**config.mk**
```make
export PLATFORM = asap7
export DESIGN_NAME = voice_allocator_flat
export DESIGN_NICKNAME = d
export VERILOG_FILES = /design/src/rtl/voice_allocator_pkg.sv /design/src/rtl/voice_allocator_if.sv /design/src/rtl/voice_allocator_lru.sv /design/src/rtl/voice_allocator.sv /design/src/flat_wrapper.sv
export SDC_FILE = /design/constraint.sdc
export NUM_CORES = 1
export LEC_CHECK = 0
export ABC_AREA = 1
export ABC_CLOCK_PERIOD_IN_PS = 270
export BUFFER_PORTS_ARGS = -buffer_cell BUFx4_ASAP7_75t_R
export CORE_ASPECT_RATIO = 0.6
export CORE_MARGIN = 1.5
export CORE_UTILIZATION = 40
export CORNER = BC
export DETAILED_ROUTE_END_ITERATION = 12
export PLACE_DENSITY = 0.61
export SYNTH_ARGS = -nofsm -noshare
export SYNTH_HDL_FRONTEND = slang
export SYNTH_SLANG_ARGS = --single-unit
```
**constraint.sdc**
```tcl
# times in ps, capacitances in fF
create_clock -name clk -period 270 [get_ports clk]
set_clock_uncertainty 15 [all_clocks]
set_input_delay 27 -clock clk [delete_from_list [all_inputs] [get_ports clk]]
set_output_delay 27 -clock clk [all_outputs]
set_load 5 [all_outputs]
```
**src/rtl/voice_allocator_pkg.sv**
```systemverilog
// Shared audio package for the voice allocator slice.
// Holds the allocator state and action enums, the default event field width,
// and the default gate-low hold time derived from the system and sample clocks.
package voice_allocator_pkg;

  localparam int unsigned NOTE_W_DEF      = 7;
  localparam int unsigned NVOICES_DEF     = 4;
  localparam int unsigned SYS_CLK_FREQ    = 32_000_000;
  localparam int unsigned SAMPLE_CLK_FREQ = 31_250;
  // One full sample period, so the envelope always sees the gate low.
  localparam int unsigned RETRIG_CYCLES_DEF = SYS_CLK_FREQ / SAMPLE_CLK_FREQ;

  typedef enum logic [1:0] {
    IDLE,
    SCAN,
    APPLY,
    RETRIG
  } state_t;

  // Action chosen in APPLY once the scan has gathered its candidates.
  typedef enum logic [2:0] {
    K_NONE,
    K_OFF,
    K_ALLOC,
    K_RETRIG,
    K_STEAL
  } kind_t;

endpackage

```
**src/rtl/voice_allocator_if.sv**
```systemverilog
// Note event handshake between the MIDI/register front end and the allocator.
//   ev_valid : event present (master -> slave)
//   ev_ready : allocator can accept an event (slave -> master)
//   ev_on    : 1 = note-on, 0 = note-off
//   ev_note  : note number
interface voice_allocator_if #(
  parameter int unsigned NOTE_W = voice_allocator_pkg::NOTE_W_DEF
);
  logic              ev_valid;
  logic              ev_ready;
  logic              ev_on;
  logic [NOTE_W-1:0] ev_note;

  modport master (output ev_valid, output ev_on, output ev_note, input ev_ready);
  modport slave  (input ev_valid, input ev_on, input ev_note, output ev_ready);
endinterface

```
**src/rtl/voice_allocator_lru.sv**
```systemverilog
// voice_lru: least-recently-used rank file for the voice allocator.
// rank[v] = 0 is the most recently allocated voice, NVOICES-1 the oldest.
//   clk, rst   : clock, async active-high reset (rank[v] = v)
//   touch      : mark touch_idx as most recent this cycle
//   touch_idx  : voice being allocated
//   rd_idx     : voice whose rank is read
//   rd_rank    : combinational rank of rd_idx
module voice_lru import voice_allocator_pkg::*; #(
  parameter int unsigned NVOICES = NVOICES_DEF,
  parameter int unsigned IW      = $clog2(NVOICES)
) (
  input  logic          clk,
  input  logic          rst,
  input  logic          touch,
  input  logic [IW-1:0] touch_idx,
  input  logic [IW-1:0] rd_idx,
  output logic [IW-1:0] rd_rank
);

  logic [IW-1:0] rank [NVOICES];

  assign rd_rank = rank[rd_idx];

  // Voices younger than the touched one age by one; the permutation is kept.
  always_ff @(posedge clk or posedge rst) begin
    if (rst) begin
      for (int unsigned v = 0; v < NVOICES; v++) rank[v] <= IW'(v);
    end else if (touch) begin
      for (int unsigned v = 0; v < NVOICES; v++) begin
        if (IW'(v) == touch_idx)
          rank[v] <= '0;
        else if (rank[v] < rank[touch_idx])
          rank[v] <= rank[v] + 1'b1;
      end
    end
  end

endmodule

```
**src/rtl/voice_allocator.sv**
```systemverilog
// voice_allocator: polyphonic voice allocator feeding NVOICES envelope generators.
// Note-on priority: retrigger same note, free voice, releasing voice, LRU steal.
//   clk, rst     : clock, async active-high reset
//   ev           : note event handshake (slave side)
//   voice_active : per-voice envelope volume != 0, used as sampled during scan
//   gate         : per-voice envelope gate
//   voice_note   : per-voice note, voice v at [v*NOTE_W +: NOTE_W]
//   steal        : one-cycle pulse when a gated voice is stolen
module voice_allocator import voice_allocator_pkg::*; #(
  parameter int unsigned NVOICES       = NVOICES_DEF,
  parameter int unsigned NOTE_W        = NOTE_W_DEF,
  parameter int unsigned RETRIG_CYCLES = RETRIG_CYCLES_DEF
) (
  input  logic                      clk,
  input  logic                      rst,
  voice_allocator_if.slave          ev,
  input  logic [NVOICES-1:0]        voice_active,
  output logic [NVOICES-1:0]        gate,
  output logic [NVOICES*NOTE_W-1:0] voice_note,
  output logic                      steal
);

  localparam int unsigned IW = $clog2(NVOICES);
  localparam int unsigned CW = $clog2(RETRIG_CYCLES + 1);
  localparam logic [IW-1:0] LAST  = IW'(NVOICES - 1);
  localparam logic [CW-1:0] CLAST = CW'(RETRIG_CYCLES - 1);

  state_t state, state_nx;
  kind_t  kind;

  logic [NVOICES-1:0][NOTE_W-1:0] notes;
  logic [IW-1:0]     idx, sel_v, tgt;
  logic [CW-1:0]     cnt;
  logic              on_q;
  logic [NOTE_W-1:0] note_q;
  logic              match_ok, free_ok, rel_ok;
  logic [IW-1:0]     match_idx, free_idx, rel_idx, rel_rank, old_idx, old_rank;
  logic [IW-1:0]     rd_rank;
  logic              touch;

  assign voice_note  = notes;
  assign ev.ev_ready = (state == IDLE);

  voice_lru #(.NVOICES(NVOICES), .IW(IW)) u_lru (
    .clk       (clk),
    .rst       (rst),
    .touch     (touch),
    .touch_idx (sel_v),
    .rd_idx    (idx),
    .rd_rank   (rd_rank)
  );

  always_comb begin
    kind  = K_NONE;
    sel_v = old_idx;
    if (!on_q) begin
      if (match_ok) begin
        kind  = K_OFF;
        sel_v = match_idx;
      end
    end else if (match_ok) begin
      kind  = K_RETRIG;
      sel_v = match_idx;
    end else if (free_ok) begin
      kind  = K_ALLOC;
      sel_v = free_idx;
    end else if (rel_ok) begin
      kind  = K_ALLOC;
      sel_v = rel_idx;
    end else begin
      kind  = K_STEAL;
    end
  end

  always_ff @(posedge clk or posedge rst) begin
    if (rst) state <= IDLE;
    else     state <= state_nx;
  end

  always_comb begin
    state_nx = state;
    touch    = 1'b0;
    case (state)
      // ev_ready is high throughout IDLE, so ev_valid alone is the handshake.
      IDLE:   if (ev.ev_valid) state_nx = SCAN;
      SCAN:   if (idx == LAST) state_nx = APPLY;
      APPLY: begin
        touch    = on_q;
        state_nx = (kind == K_RETRIG || kind == K_STEAL) ? RETRIG : IDLE;
      end
      RETRIG: if (cnt == CLAST) state_nx = IDLE;
      default: state_nx = IDLE;
    endcase
  end

  always_ff @(posedge clk or posedge rst) begin
    if (rst) begin
      gate      <= '0;
      notes     <= '0;
      steal     <= 1'b0;
      idx       <= '0;
      tgt       <= '0;
      cnt       <= '0;
      on_q      <= 1'b0;
      note_q    <= '0;
      match_ok  <= 1'b0;
      free_ok   <= 1'b0;
      rel_ok    <= 1'b0;
      match_idx <= '0;
      free_idx  <= '0;
      rel_idx   <= '0;
      rel_rank  <= '0;
      old_idx   <= '0;
      old_rank  <= '0;
    end else begin
      steal <= 1'b0;
      case (state)
        IDLE: if (ev.ev_valid) begin
          on_q     <= ev.ev_on;
          note_q   <= ev.ev_note;
          idx      <= '0;
          match_ok <= 1'b0;
          free_ok  <= 1'b0;
          rel_ok   <= 1'b0;
        end
        SCAN: begin
          idx <= idx + 1'b1;
          if (gate[idx] && notes[idx] == note_q) begin
            match_ok  <= 1'b1;
            match_idx <= idx;
          end
          if (!gate[idx] && !voice_active[idx] && !free_ok) begin
            free_ok  <= 1'b1;
            free_idx <= idx;
          end
          if (!gate[idx] && voice_active[idx] && (!rel_ok || rd_rank > rel_rank)) begin
            rel_ok   <= 1'b1;
            rel_idx  <= idx;
            rel_rank <= rd_rank;
          end
          if (idx == '0 || rd_rank > old_rank) begin
            old_idx  <= idx;
            old_rank <= rd_rank;
          end
        end
        APPLY: begin
          cnt <= '0;
          tgt <= sel_v;
          case (kind)
            K_OFF, K_RETRIG: gate[sel_v] <= 1'b0;
            K_ALLOC: begin
              gate[sel_v]  <= 1'b1;
              notes[sel_v] <= note_q;
            end
            K_STEAL: begin
              gate[sel_v]  <= 1'b0;
              notes[sel_v] <= note_q;
              steal        <= 1'b1;
            end
            default: ;
          endcase
        end
        RETRIG: begin
          cnt <= cnt + 1'b1;
          if (cnt == CLAST) gate[tgt] <= 1'b1;
        end
        default: ;
      endcase
    end
  end

endmodule

```
**src/flat_wrapper.sv**
```systemverilog
// flat-port wrapper written by rule: the top's interface ports become plain ports
module voice_allocator_flat import voice_allocator_pkg::*;
#(
  parameter int unsigned NVOICES       = NVOICES_DEF,
  parameter int unsigned NOTE_W        = NOTE_W_DEF,
  parameter int unsigned RETRIG_CYCLES = RETRIG_CYCLES_DEF
)
  (clk, rst, voice_active, gate, voice_note, steal, ev_ev_valid, ev_ev_on, ev_ev_note, ev_ev_ready);
  voice_allocator_if #(.NOTE_W(NOTE_W)) ev_i ();
  input  logic clk;
  input  logic rst;
  input  logic [NVOICES-1:0] voice_active;
  output logic [NVOICES-1:0] gate;
  output logic [NVOICES*NOTE_W-1:0] voice_note;
  output logic steal;
  input wire logic [$bits(ev_i.ev_valid)-1:0] ev_ev_valid;
  input wire logic [$bits(ev_i.ev_on)-1:0] ev_ev_on;
  input wire logic [$bits(ev_i.ev_note)-1:0] ev_ev_note;
  output wire logic [$bits(ev_i.ev_ready)-1:0] ev_ev_ready;
  assign ev_i.ev_valid = ev_ev_valid;
  assign ev_i.ev_on = ev_ev_on;
  assign ev_i.ev_note = ev_ev_note;
  assign ev_ev_ready = ev_i.ev_ready;
  voice_allocator #(.NVOICES(NVOICES), .NOTE_W(NOTE_W), .RETRIG_CYCLES(RETRIG_CYCLES)) u_core (.clk(clk), .rst(rst), .ev(ev_i), .voice_active(voice_active), .gate(gate), .voice_note(voice_note), .steal(steal));
endmodule
```
Yosys cells after proc, flatten, opt, wreduce, memory -nomap -nowiden
Index checks and enable logic that the tools add are counted.
{"block": "word_totals", "register_bits": 81, "latchBits": 0, "ramBits": 0, "rom_bits": 0, "memories": 0}
{"block": "classes", "addsub": 6, "n_mul": 0, "div": 0, "n_lt_le_gt_ge": 13, "eq_ne": 20, "n_shift": 0, "n_mux": 58, "n_bitwise": 6, "n_reduce_logical": 41}
{"cell": "$mux W2", "n": 22}
{"cell": "$bwmux W28", "n": 1}
{"cell": "$pmux W11 S2", "n": 1}
{"cell": "$reduce_and A2 Y1", "n": 11}
{"cell": "$pmux W4 S2", "n": 2}
{"cell": "$reduce_and A3 Y1", "n": 5}
{"cell": "$bmux W7 S2", "n": 1}
{"cell": "$demux W7 S2", "n": 1}
{"cell": "$mux W7", "n": 2}
{"cell": "$mux W1", "n": 12}
{"cell": "$mux W3", "n": 4}
{"cell": "$reduce_bool A2 Y1", "n": 6}
{"cell": "$add A11 B1 Y11 const B", "n": 1}
{"cell": "$eq A11 B10 Y1 const B", "n": 1}
{"cell": "$add A2 B1 Y2 const B", "n": 5}
{"cell": "$ne A2 B1 Y1 const B", "n": 5}
{"cell": "$lt A2 B3 Y1 const B", "n": 3}
{"cell": "$bmux W2 S2", "n": 2}
{"cell": "$lt A2 B2 Y1", "n": 4}
{"cell": "$or A4 B4 Y4", "n": 2}
{"cell": "$pmux W2 S4", "n": 1}
{"cell": "$eq A7 B7 Y1", "n": 1}
{"cell": "$logic_and A1 B1 Y1", "n": 7}
{"cell": "$eq A2 B2 Y1 const B", "n": 3}
{"cell": "24 further kinds", "n": 41}

Longest topological paths before layout
Gate-level depths: netlist of the first run.
{"block": "depth", "depth_word": 12, "mapped_depth": 13}

Cells and area by module
From an unflattened synthesis of the first run, not the netlist that was laid out.
{"block": "hier_totals", "cells_unflattened": 685, "area_unflattened_um2": 86.576}
{"module": "voice_allocator", "n_inst": 1, "cells_per_inst": 541, "area_per_inst_um2": 70.421, "seq_area_each_um2": 27.673}
{"module": "voice_lru", "n_inst": 1, "cells_per_inst": 144, "area_per_inst_um2": 16.155, "seq_area_each_um2": 3.033}

Worst setup path after synthesis of the first run
OpenSTA, ideal clock, no wires.
{"block": "synth_path", "path_type": "register -> register", "from": "register u_core.rel_ok", "to": "register u_core.u_lru.rank[4] in the netlist's numbering", "setup_time_ps": 14.9, "arrival_time_ps": 233.7, "t_required_ps": 240.1, "setup_slack_ps": 6.4, "stages_incl_launch_ff": 13, "n_path_buf": 1, "cell_sequence": "DFFASRHQNx1 > BUFx12f > AOI21x1 > OAI21x1 > AOI21x1 > OAI21x1 > INVx1 > OAI21x1 > NAND2x2 > AOI21x1 > AOI21x1 > NAND2x1 > NAND2x2"}
{"block": "synth_between", "elab_chain_len": 11, "word_cells_on_any_way": 13, "classes_between": "order compare: 1; eq/ne: 1; mux: 8; bitwise: 1; reduce/logical: 2"}
{"item": "start: declaration", "line": "voice_allocator.sv:36", "source": "logic match_ok, free_ok, rel_ok;"}
{"item": "start signal: assignment", "line": "voice_allocator.sv:108", "source": "rel_ok <= 1'b0;"}
{"item": "start signal: assignment", "line": "voice_allocator.sv:124", "source": "rel_ok <= 1'b0;"}
{"item": "start signal: assignment", "line": "voice_allocator.sv:137", "source": "rel_ok <= 1'b1;"}
{"item": "$mux W2 *", "line": "voice_allocator.sv:67", "source": "end else if (rel_ok) begin"}
{"item": "$mux W2 *", "line": "voice_allocator.sv:64", "source": "end else if (free_ok) begin"}
{"item": "$mux W2 *", "line": "voice_allocator.sv:61", "source": "end else if (match_ok) begin"}
{"item": "$mux W2 *", "line": "voice_allocator.sv:56", "source": "if (!on_q) begin"}
{"item": "$not A2 Y3 (not written as such)", "line": "voice_allocator_lru.sv:32", "source": "else if (rank[v] < rank[touch_idx])"}
{"item": "$bmux W2 S2", "line": "voice_allocator_lru.sv:32"}
{"item": "$mux W2 (not written as such) (2 in a row)", "line": "voice_allocator_lru.sv:32"}
{"item": "$lt A2 B2 Y1", "line": "voice_allocator_lru.sv:32"}
{"item": "$reduce_bool A2 Y1 (no line)"}
{"item": "$reduce_and A2 Y1 (no line)"}
{"item": "end signal: indexed assignment", "line": "voice_allocator_lru.sv:33", "source": "rank[v] <= rank[v] + 1'b1;"}
{"item": "end: declaration", "line": "voice_allocator_lru.sv:20", "source": "logic [IW-1:0] rank [NVOICES];"}
Every way passes the cells marked *; elsewhere a longest branch is shown, timed or not. The select of a mux whose other input is x is not followed.
A chain may end at the register's enable or synchronous reset.

Worst setup path after layout of the first run
{"block": "layout_path", "from": "register u_core.free_ok", "to": "register u_core.u_lru.rank[4] in the netlist's numbering"}
{"block": "layout_between", "elab_chain_len": 10, "word_cells_on_any_way": 12, "classes_between": "order compare: 1; eq/ne: 1; mux: 7; bitwise: 1; reduce/logical: 2"}
{"item": "start: declaration", "line": "voice_allocator.sv:36"}
{"item": "start signal: assignment", "line": "voice_allocator.sv:107", "source": "free_ok <= 1'b0;"}
{"item": "start signal: assignment", "line": "voice_allocator.sv:123", "source": "free_ok <= 1'b0;"}
{"item": "start signal: assignment", "line": "voice_allocator.sv:133", "source": "free_ok <= 1'b1;"}
{"item": "$mux W2 *", "line": "voice_allocator.sv:64"}
{"item": "$mux W2 *", "line": "voice_allocator.sv:61"}
{"item": "$mux W2 *", "line": "voice_allocator.sv:56"}
{"item": "$not A2 Y3 (not written as such)", "line": "voice_allocator_lru.sv:32"}
{"item": "$bmux W2 S2", "line": "voice_allocator_lru.sv:32"}
{"item": "$mux W2 (not written as such) (2 in a row)", "line": "voice_allocator_lru.sv:32"}
{"item": "$lt A2 B2 Y1", "line": "voice_allocator_lru.sv:32"}
{"item": "$reduce_bool A2 Y1 (no line)"}
{"item": "$reduce_and A2 Y1 (no line)"}
Marked as above.

==> results of run 1 <==
[critical path, cell delays in order, from the launching register on]
cell         delay (ps)
DFFASRHQNx1          44
BUFx6f               19
AOI21x1              14
OAI21x1              12
AOI21x1              15
BUFx6f               15
OAI21x1               9
INVx1                11
OAI21x1              16
BUFx3                21
NAND3x1              10
NAND2x1              11
AOI21x1              14
NAND2x1              12
NAND2x2              10
[stage by stage]
step / cell area, µm² / hold slack (ps) / utilization / TNS [ps]
finish: 94.4 / 1.95 / 0.497 / 0
global route: 94.4 / 0.163 / 0.497 / -2.69
CTS: 92.6 / 0.699 / 0.487 / 0
global placement: 88.9 / 24.3 / 0.468 / 0
floorplan: 81.8 / 14.9 / - / 0
detailed placement: 88.9 / 25.3 / 0.468 / -2.49
[cell usage in the layout (no fill, tap or decap), types with 8 or more instances in the layout]
cell	n
AND2x2	16
AND3x1	9
AO21x1	106
AO32x1	9
AOI21x1	33
BUFx2	25
BUFx3	38
BUFx4	57
BUFx6f	11
DFFASRHQNx1	81
INVx1	90
NAND2x1	59
NAND2x2	12
NOR2x1	78
NOR3x1	8
OAI21x1	33
TIEHIx1	81
[where the power goes]
part	internal (mW)	leakage [nW]	total (mW)	switching [mW]
logic	0.963	37.7	2.24	1.27
registers	0.644	8.81	0.861	0.217
clock network	0.122	1.30	0.297	0.175
[layout make-up]
class / instances / share of cell area
Clock buffer: 11 / 0.0130
Tap cell: 78 / 0.0241
Multi-Input combinational cell: 397 / 0.423
Timing Repair Buffer: 121 / 0.123
Clock inverter: 5 / 0.00695
Inverter: 98 / 0.0477
Tie cell: 81 / 0.0375
Sequential cell: 81 / 0.325
[registers in the layout, summed over array words and instances, names as in the netlist, 2 cells and up]
| register | count |
|---|---|
| u_core.rel_rank | 2 |
| u_core.free_idx | 2 |
| u_core.state | 2 |
| u_core.voice_note | 28 |
| u_core.old_rank | 2 |
| u_core.gate | 4 |
| u_core.rel_idx | 2 |
| u_core.match_idx | 2 |
| u_core.tgt | 2 |
| u_core.old_idx | 2 |
| u_core.note_q | 7 |
| u_core.idx | 2 |
| u_core.u_lru.rank | 8 |
| u_core.cnt | 11 |
[worst paths after layout]
| kind | from | endpoint | slack, ps | cells past startpoint |
|---|---|---|---|---|
| worst max-delay path | u_core.free_ok$_DFFE_PP0P_ | u_core.u_lru.rank[4]$_DFFE_PP1P_ | 6 | 14 |
| worst max register to register | u_core.free_ok$_DFFE_PP0P_ | u_core.u_lru.rank[4]$_DFFE_PP1P_ | 6 | 14 |
| worst min-delay path | ev_ev_note[6] | u_core.note_q[6]$_DFFE_PP0P_ | 2 | 4 |
| max in group asynchronous | rst | u_core.voice_note[24]$_DFFE_PP0P_ | 165 | 5 |
| min in group asynchronous | rst | u_core.cnt[2]$_DFFE_PP0P_ | 3 | 4 |
| worst min register to register | u_core.rel_rank[1]$_DFFE_PP0P_ | u_core.rel_rank[1]$_DFFE_PP0P_ | 26 | 1 |
[cells by family (layout without fill, tap and decap cells)]
family	after synthesis	count (layout)	share of synthesized area
compound gates	195	195	0.253
xor+xnor	4	4	0.00819
buf+inv	132	235	0.0976
flops	81	81	0.392
other cells	1	81	0.000559
simple gates	198	198	0.249
[metal layers]
| layer | part of all wire | global-route usage | up-vias |
|---|---|---|---|
| M1 | - | - | 2227 |
| M2 | 0.47 | 0.212 | 3311 |
| M3 | 0.41 | 0.121 | 341 |
| M4 | 0.11 | 0.0238 | 41 |
| M5 | 0.015 | 0.0128 | 2 |
| M6 | 0 | 0 | 0 |
| M7 | 0 | 0 | - |
[what timing repair did]
action | 4_1_cts | 5_1_grt
hold buffers | 19 | 5
gates resized for setup | 0 | 1
setup buffers | 3 | 14
hold endpoints to repair | 25 | 5
pin swaps | 1 | 23
setup endpoints to repair | 8 | 12
==> results_dict.tcl, run 1 <==
set metrics [dict create \
    dpl.hpwl_um 1400 \
    arrival_ps 288 \
    setup_slack_ps 5.81 \
    p_leak_nw 47.8 \
    core_area_um2 190 \
    min_period_ps 264 \
    rsz0062_at_grt "yes" \
    drt-m2-wl_um 832 \
    hp-class "input pin to flop" \
    drv_cap 0 \
    drt-wirelength-per-cell_um 2.05 \
    min_period_over_period 0.978 \
    diodes 0 \
    clock-sinks 81 \
    drt_iter0_drc 134 \
    synth_seq_area_share 0.392 \
    cts_buffers 9 \
    via_count 5922 \
    root_buffer "BUFx4" \
    rows 39 \
    power_density_nw_per_um2 36000 \
    syn_area_um2 78.3 \
    clk_latency_ps 49 \
    cts_tree "built" \
    synth_largest_area_cell "DFFASRHQNx1" \
    ant_nets 0 \
    clock_path_buffers 2 \
    overflow 0 \
    max_freq_ghz 3.79 \
    required_ps 294 \
    synth.avg_cell_area_um2 0.128 \
    dp_cells 815 \
    htree_levels 3 \
    grt_pass1_vias 5155 \
    outcome "finished, final reports clean" \
    hold_viol 0 \
    timing.max_slew.rel_slack 0.593 \
    port_buffers 48 \
    worstSetupPathType "flop to flop" \
    die_h_um 13.8 \
    setup_viol 0 \
    synth-main-ff-cell "DFFASRHQNx1" \
    async_flop_share 1.00 \
    start_util 0.412 \
    dieArea_um2 291 \
    area_growth_pct 20.6 \
    routabilityCongestion 0.583 \
    synth_common_cells "AO21x1, INVx1, DFFASRHQNx1, NOR2x1, NAND2x1" \
    p_total_mw 3.40 \
    syn_inst 611 \
    ios 49 \
    wl_um 1780 \
    tightest_slew_ps 130 \
    fp.dieW_um 21.1 \
    drive_above_1_share 0.243 \
    fillers 1004 \
    wl_m4_um 201 \
    grtUsageTotal 0.0747 \
    critPathMaxFanout 8 \
    drc_errors 0 \
    ys_types 34 \
    synth_seq_cells 81 \
    cts.reportedPaths.clkPinSlew_ps 21 \
    register_area_um2 30.7 \
    fin_cells 872 \
    via_per_inst 6.79 \
    multiInputGateArea_um2 39.9 \
    yosys_warnings 1 \
    synth_area_leaders "DFFASRHQNx1, AO21x1, NOR2x1" \
    cp-start-kind "flop" \
    fin_nets 804 \
    timing.final.max_slew_violations 0 \
    m3_length_um 723 \
    dpl_worst_slack_ps -1.15 \
    critPathCaptureType "flop" \
    grt_max_degree 28 \
    synth_top_area_share 0.392 \
    yosysMostFrequentCell "AO21x1" \
    first_pass_iters 4 \
    grt_first_pass_wirelength_um 2780 \
    ir_worst_vdd_uv 7600 \
]
Note: power is estimated with default switching activity, not from simulation.
==> run 2, diff against run 1 <==
- ABC_AREA: 1 -> default
- CORE_ASPECT_RATIO: 0.6 -> 1.1
==> results_dict.tcl, run 2 <==
set metrics [dict create \
    clk_latency_ps 50 \
    synth.avg_cell_area_um2 0.137 \
    seqPwrFrac 0.290 \
    ir_worst_vdd_uv 7490 \
    diodes 0 \
    syn_area_um2 71.3 \
    busiest_layer "M2" \
    drv_cap 0 \
    setup_viol 0 \
    syn_inst 521 \
    tightest_slew_ps 134 \
    hold_viol 0 \
    via_per_inst 7.12 \
    min_path_cells 4 \
    root_buffer "BUFx4" \
    grt_pass1_vias 4896 \
    critPathMaxStageDelay_ps 50 \
    grt_util_m2 0.175 \
    outcome "finished, final reports clean" \
    die_h_um 17.0 \
    r2r_cells 7 \
    min_period_ps 264 \
    ios 49 \
    arrival_ps 284 \
    synth_seq_area_share 0.431 \
    first_pass_iters 3 \
    drc_errors 0 \
    rsz0062_at_grt "no" \
    critPathLaunch "u_core.free_ok$_DFFE_PP0P_" \
    port_buffers 48 \
    synth-main-ff-cell "DFFASRHQNx1" \
    area_growth_pct 20.0 \
    wl_um 1640 \
    fp.dieW_um 15.7 \
    p_comb_frac 0.625 \
    path_cells "BUFx3 -> AO21x1 -> AOI21x1 -> AO32x1 -> AND2x2 -> NAND2x1 -> OA21x2" \
    cts_buffers 9 \
    holdWs_ps 3.41 \
    fin_nets 687 \
    drt_iter0_drc 145 \
    dpl.hpwl_um 1200 \
    synth_area_leaders "DFFASRHQNx1, OA21x2, NAND2x1" \
    switchingPower_mw 1.53 \
    hp-class "input pin to flop" \
    critical_path_depth 7 \
    yosys_warnings 1 \
    drt-wirelength-per-cell_um 2.11 \
    ys_types 33 \
    async_flop_share 1.00 \
    gr-usage-m4 0.0155 \
    via_count 5543 \
    min_period_over_period 0.979 \
    crit_buf_inv 1 \
    setup_tns_ps 0 \
    grt_max_degree 39 \
    clock-sinks 81 \
    internal_power_mw 1.83 \
    power_density_nw_per_um2 39400 \
    synth_top_area_share 0.431 \
    overflow 0 \
    final_cell_mix "DFFASRHQNx1, TIEHIx1, INVx1" \
    largest_register_ffs 28 \
    hold_end "u_core.note_q[1]$_DFFE_PP0P_" \
    p_total_mw 3.37 \
    grtUsageTotal 0.0746 \
    p_leak_nw 42.5 \
    clock_path_buffers 2 \
    setup_slack_ps 5.79 \
    critPathMaxFanout 10 \
    rows 51 \
    gr-usage-m3 0.152 \
    critPathCaptureType "flop" \
    cp-start-kind "flop" \
    worstSetupPathType "flop to flop" \
    cts_tree "built" \
    drive_above_1_share 0.338 \
    p_sw_frac 0.455 \
    clockPowerShare 0.085 \
    yosysMostFrequentCell "DFFASRHQNx1" \
    synth_seq_cells 81 \
    timing.max_slew.rel_slack 0.581 \
    r2r_start "u_core.free_ok$_DFFE_PP0P_" \
    ant_nets 0 \
    routabilityCongestion 0.555 \
    synth_largest_area_cell "DFFASRHQNx1" \
    r2r_setup_slack_ps 6 \
    worstHoldStart "ev_ev_note[1]" \
    timing.final.max_slew_violations 0 \
    cts_resized 0 \
    htree_levels 3 \
    max_freq_ghz 3.78 \
    core_area_um2 175 \
    synth_common_cells "DFFASRHQNx1, INVx1, NAND2x1, OA21x2, OA211x2" \
    grt_first_pass_wirelength_um 2540 \
    start_util 0.408 \
    dpl_worst_slack_ps 10.1 \
    cpLargestDelayFamily "compound AO/OA/AOI/OAI gates" \
    dieArea_um2 267 \
    required_ps 290 \
    slowest_stage "DFFASRHQNx1" \
    cts.reportedPaths.clkPinSlew_ps 21 \
    rr_endpoint "u_core.voice_note[7]$_DFFE_PP0P_" \
]
==> run 2: cell types whose count changed after synthesis, sizes merged, moves of 9 or more <==
cell | before | now
OA21 | 4 | 51
AO21 | 107 | 31
OA211 | 3 | 35
INV | 98 | 70
AND3 | 9 | 29
NAND2 | 71 | 52
NOR2 | 83 | 11
OR4 | 0 | 9
OR3 | 0 | 23
OAI21 | 33 | 17
==> run 2: how the worst max path moves through the flow <==
stage	to	slack (ps)
5_1_grt	u_core.u_lru.rank[6]$_DFFE_PP0P_	0.7
4_1_cts	u_core.u_lru.rank[6]$_DFFE_PP0P_	6
2_1_floorplan	u_core.match_idx[0]$_DFFE_PP0P_	7
3_5_place_dp	u_core.u_lru.rank[6]$_DFFE_PP0P_	10
6_report	u_core.voice_note[7]$_DFFE_PP0P_	6
3_3_place_gp	u_core.u_lru.rank[6]$_DFFE_PP0P_	12
==> run 2: cells by family after synthesis <==
group / count (synthesis) / synth area share
adder cells (fa/ha/maj): 2 / 0.00368
AO/OA/AOI/OAI: 185 / 0.293
AND/OR/NAND/NOR: 151 / 0.192
buffers and inverters: 99 / 0.0756
flip-flops: 81 / 0.431
XOR/XNOR: 2 / 0.00450
other: 1 / 0.000613
==> run 2: per-layer routing <==
layer,vias up,part of all wire,wire length (µm)
M1,2018,-,-
M2,3165,0.39,635
M3,315,0.50,815
M4,45,0.088,144
M5,0,0.029,48
M6,0,0,0
M7,-,0,0
==> run 2: through the flow <==
step	utilization	area, µm²	cells
2_1_floorplan	-	74.8	601
3_3_place_gp	0.472	82.5	744
3_5_place_dp	0.472	82.5	744
4_1_cts	0.489	85.5	778
5_1_grt	0.490	85.5	779
6_report	0.490	85.5	779
==> run 2: repair_timing <==
item,4_1_cts,5_1_grt
setup endpoints to repair,0,4
setup buffers,0,1
hold buffers,18,0
endpoints found under the hold margin,35,0
==> run 2: power by group through the flow <==
stage	clock, mW	combinational, mW	sequential [mW]
4_1_cts	0.293	2.10	0.975
3_5_place_dp	0	2.09	0.989
3_3_place_gp	0	2.08	0.986
5_1_grt	0.304	2.19	0.989
6_report	0.287	2.11	0.975
2_1_floorplan	0	1.75	0.941
==> run 2: layout make-up <==
cell class / instances / area, µm²
clock inverter: 4 / 0.321
fill: 954 / 89.2
inverter: 70 / 3.08
clock buffer: 12 / 1.30
sequential: 81 / 30.7
tie: 81 / 3.54
multi-input combinational: 340 / 35.2
tap: 102 / 2.97
timing repair buffer: 89 / 8.46
==> run 2: worst reg2reg max path: cells and delay by family (launching register included) <==
family	cells	stage delay [ps]
AO/OA/AOI/OAI	4	91
AND/OR/NAND/NOR	2	75
flip-flops	1	50
buffers and inverters	1	20
==> run 3, diff against run 2 <==
- CORE_MARGIN: 1.5 -> default
==> results_dict.tcl, run 3 (synthesis gave the netlist of run 2 again) <==
set metrics [dict create \
    timing.final.max_slew_violations 0 \
    critPathCaptureType "flop" \
    drc_errors 0 \
    drt-wirelength-per-cell_um 2.10 \
    area_growth_pct 20.9 \
    worstSetupPathType "flop to flop" \
    hp-class "input pin to flop" \
    setup_tns_ps 0 \
    die_h_um 16.0 \
    gr-usage-m3 0.175 \
    outcome "finished, final reports clean" \
    clock-sinks 81 \
    drive_above_1_share 0.350 \
    final_util 0.493 \
    htree_levels 3 \
    first_pass_iters 4 \
    grt_util_m2 0.206 \
    via_per_inst 7.00 \
    busiest_layer "M2" \
    grt_max_degree 38 \
    gr-usage-m4 0.0206 \
    port_buffers 48 \
    diodes 0 \
    drt_iter0_drc 88 \
    final_cell_mix "DFFASRHQNx1, TIEHIx1, INVx1" \
    min_period_over_period 0.972 \
    dpl_cell_area_um2 82.4 \
    grtUsageTotal 0.0871 \
    tightest_slew_ps 108 \
    critPathMaxFanout 37 \
    ant_nets 0 \
    cts_tree "built" \
    ios 49 \
    min_period_ps 262 \
    rows 51 \
    dieArea_um2 236 \
    overflow 0 \
    start_util 0.408 \
    power_density_nw_per_um2 39200 \
    fillers 917 \
    wl_um 1650 \
    fin_nets 692 \
    routabilityCongestion 0.567 \
    clock_path_buffers 2 \
    dpl.hpwl_um 1200 \
    max_freq_ghz 3.81 \
    timing.max_slew.rel_slack 0.661 \
    required_ps 290 \
    grt_first_pass_wirelength_um 2590 \
    setup_viol 0 \
    largest_register_ffs 28 \
    p_total_mw 3.38 \
    p_leak_nw 42.9 \
    cts.reportedPaths.clkPinSlew_ps 22 \
    ir_worst_vdd_uv 7790 \
    fp.dieW_um 14.7 \
    drv_cap 0 \
    hold_viol 0 \
    arrival_ps 283 \
    cts_buffers 9 \
    root_buffer "BUFx4" \
    via_count 5490 \
    cp-start-kind "flop" \
    clk_latency_ps 49 \
    grt_pass1_vias 5014 \
    core_area_um2 175 \
    rsz0062_at_grt "no" \
    design_area_um2 86.2 \
]
## run 3: cell count changes in the layout (fill, tap and decap cells not counted), sizes merged
cell and change:
BUF +2, CKINVDC +1, INV +2
## run 3: path summary, 6_finish.rpt
path                                                  start                               end  slack (ps)  cells after the start
min in group asynchronous                               rst         u_core.tgt[0]$_DFFE_PP0P_          11                      4
min reg2reg                u_core.voice_note[3]$_DFFE_PP0P_  u_core.voice_note[3]$_DFFE_PP0P_          24                      1
max                               u_core.idx[1]$_DFFE_PP0P_   u_core.match_idx[0]$_DFFE_PP0P_           8                      8
max reg2reg                       u_core.idx[1]$_DFFE_PP0P_   u_core.match_idx[0]$_DFFE_PP0P_           8                      8
min                                           ev_ev_note[2]      u_core.note_q[2]$_DFFE_PP0P_           4                      4
max in group asynchronous                               rst    u_core.old_rank[1]$_DFFE_PP0P_         159                      5
## run 3: where the power goes
group	switching [mW]	total [mW]	internal (mW)
sequential	0.231	0.972	0.741
clock	0.185	0.283	0.0982
combinational	1.15	2.13	0.974
## run 3: per-layer routing
layer / vias to the layer above / wire [µm]
M1: 2028 / -
M2: 3138 / 639
M3: 281 / 846
M4: 43 / 122
M5: 0 / 40
M6: 0 / 0
M7: - / 0
## run 3: timing repair
| action | in CTS | in global routing |
|---|---|---|
| hold buffers | 19 | 4 |
| setup buffers | 0 | 2 |
| setup endpoints to repair | 2 | 10 |
| hold endpoints to repair | 35 | 4 |
| gates resized for setup | 1 | 4 |
| gates cloned | 0 | 0 |
## run 3: worst max-delay path: stages (launching register included)
cell         delay (ps)
DFFASRHQNx1          48
BUFx6f               29
NAND2x1              10
OA211x2              28
OA21x2               17
OR4x1                26
OR4x1                41
NAND2x1              13
OA21x2               17
## run 3: final cells by class
class                      instances  area, µm²  area share
timing repair buffer              94       8.76       0.102
sequential                        81       30.7       0.356
multi-input combinational        340       35.4       0.410
clock inverter                     7      0.860     0.00998
tap                              102       2.97      0.0345
clock buffer                       9      0.919      0.0107
inverter                          70       3.09      0.0359
tie                               81       3.54      0.0411
## run 3: metrics by stage
stage	hold slack, ps	instances	setup WS, ps
2_1_floorplan	16.9	601	6.86
3_3_place_gp	24.2	743	4.14
3_5_place_dp	24.6	743	0.390
4_1_cts	0.195	778	1.74
5_1_grt	0.137	784	0.639
6_report	4.00	784	7.61
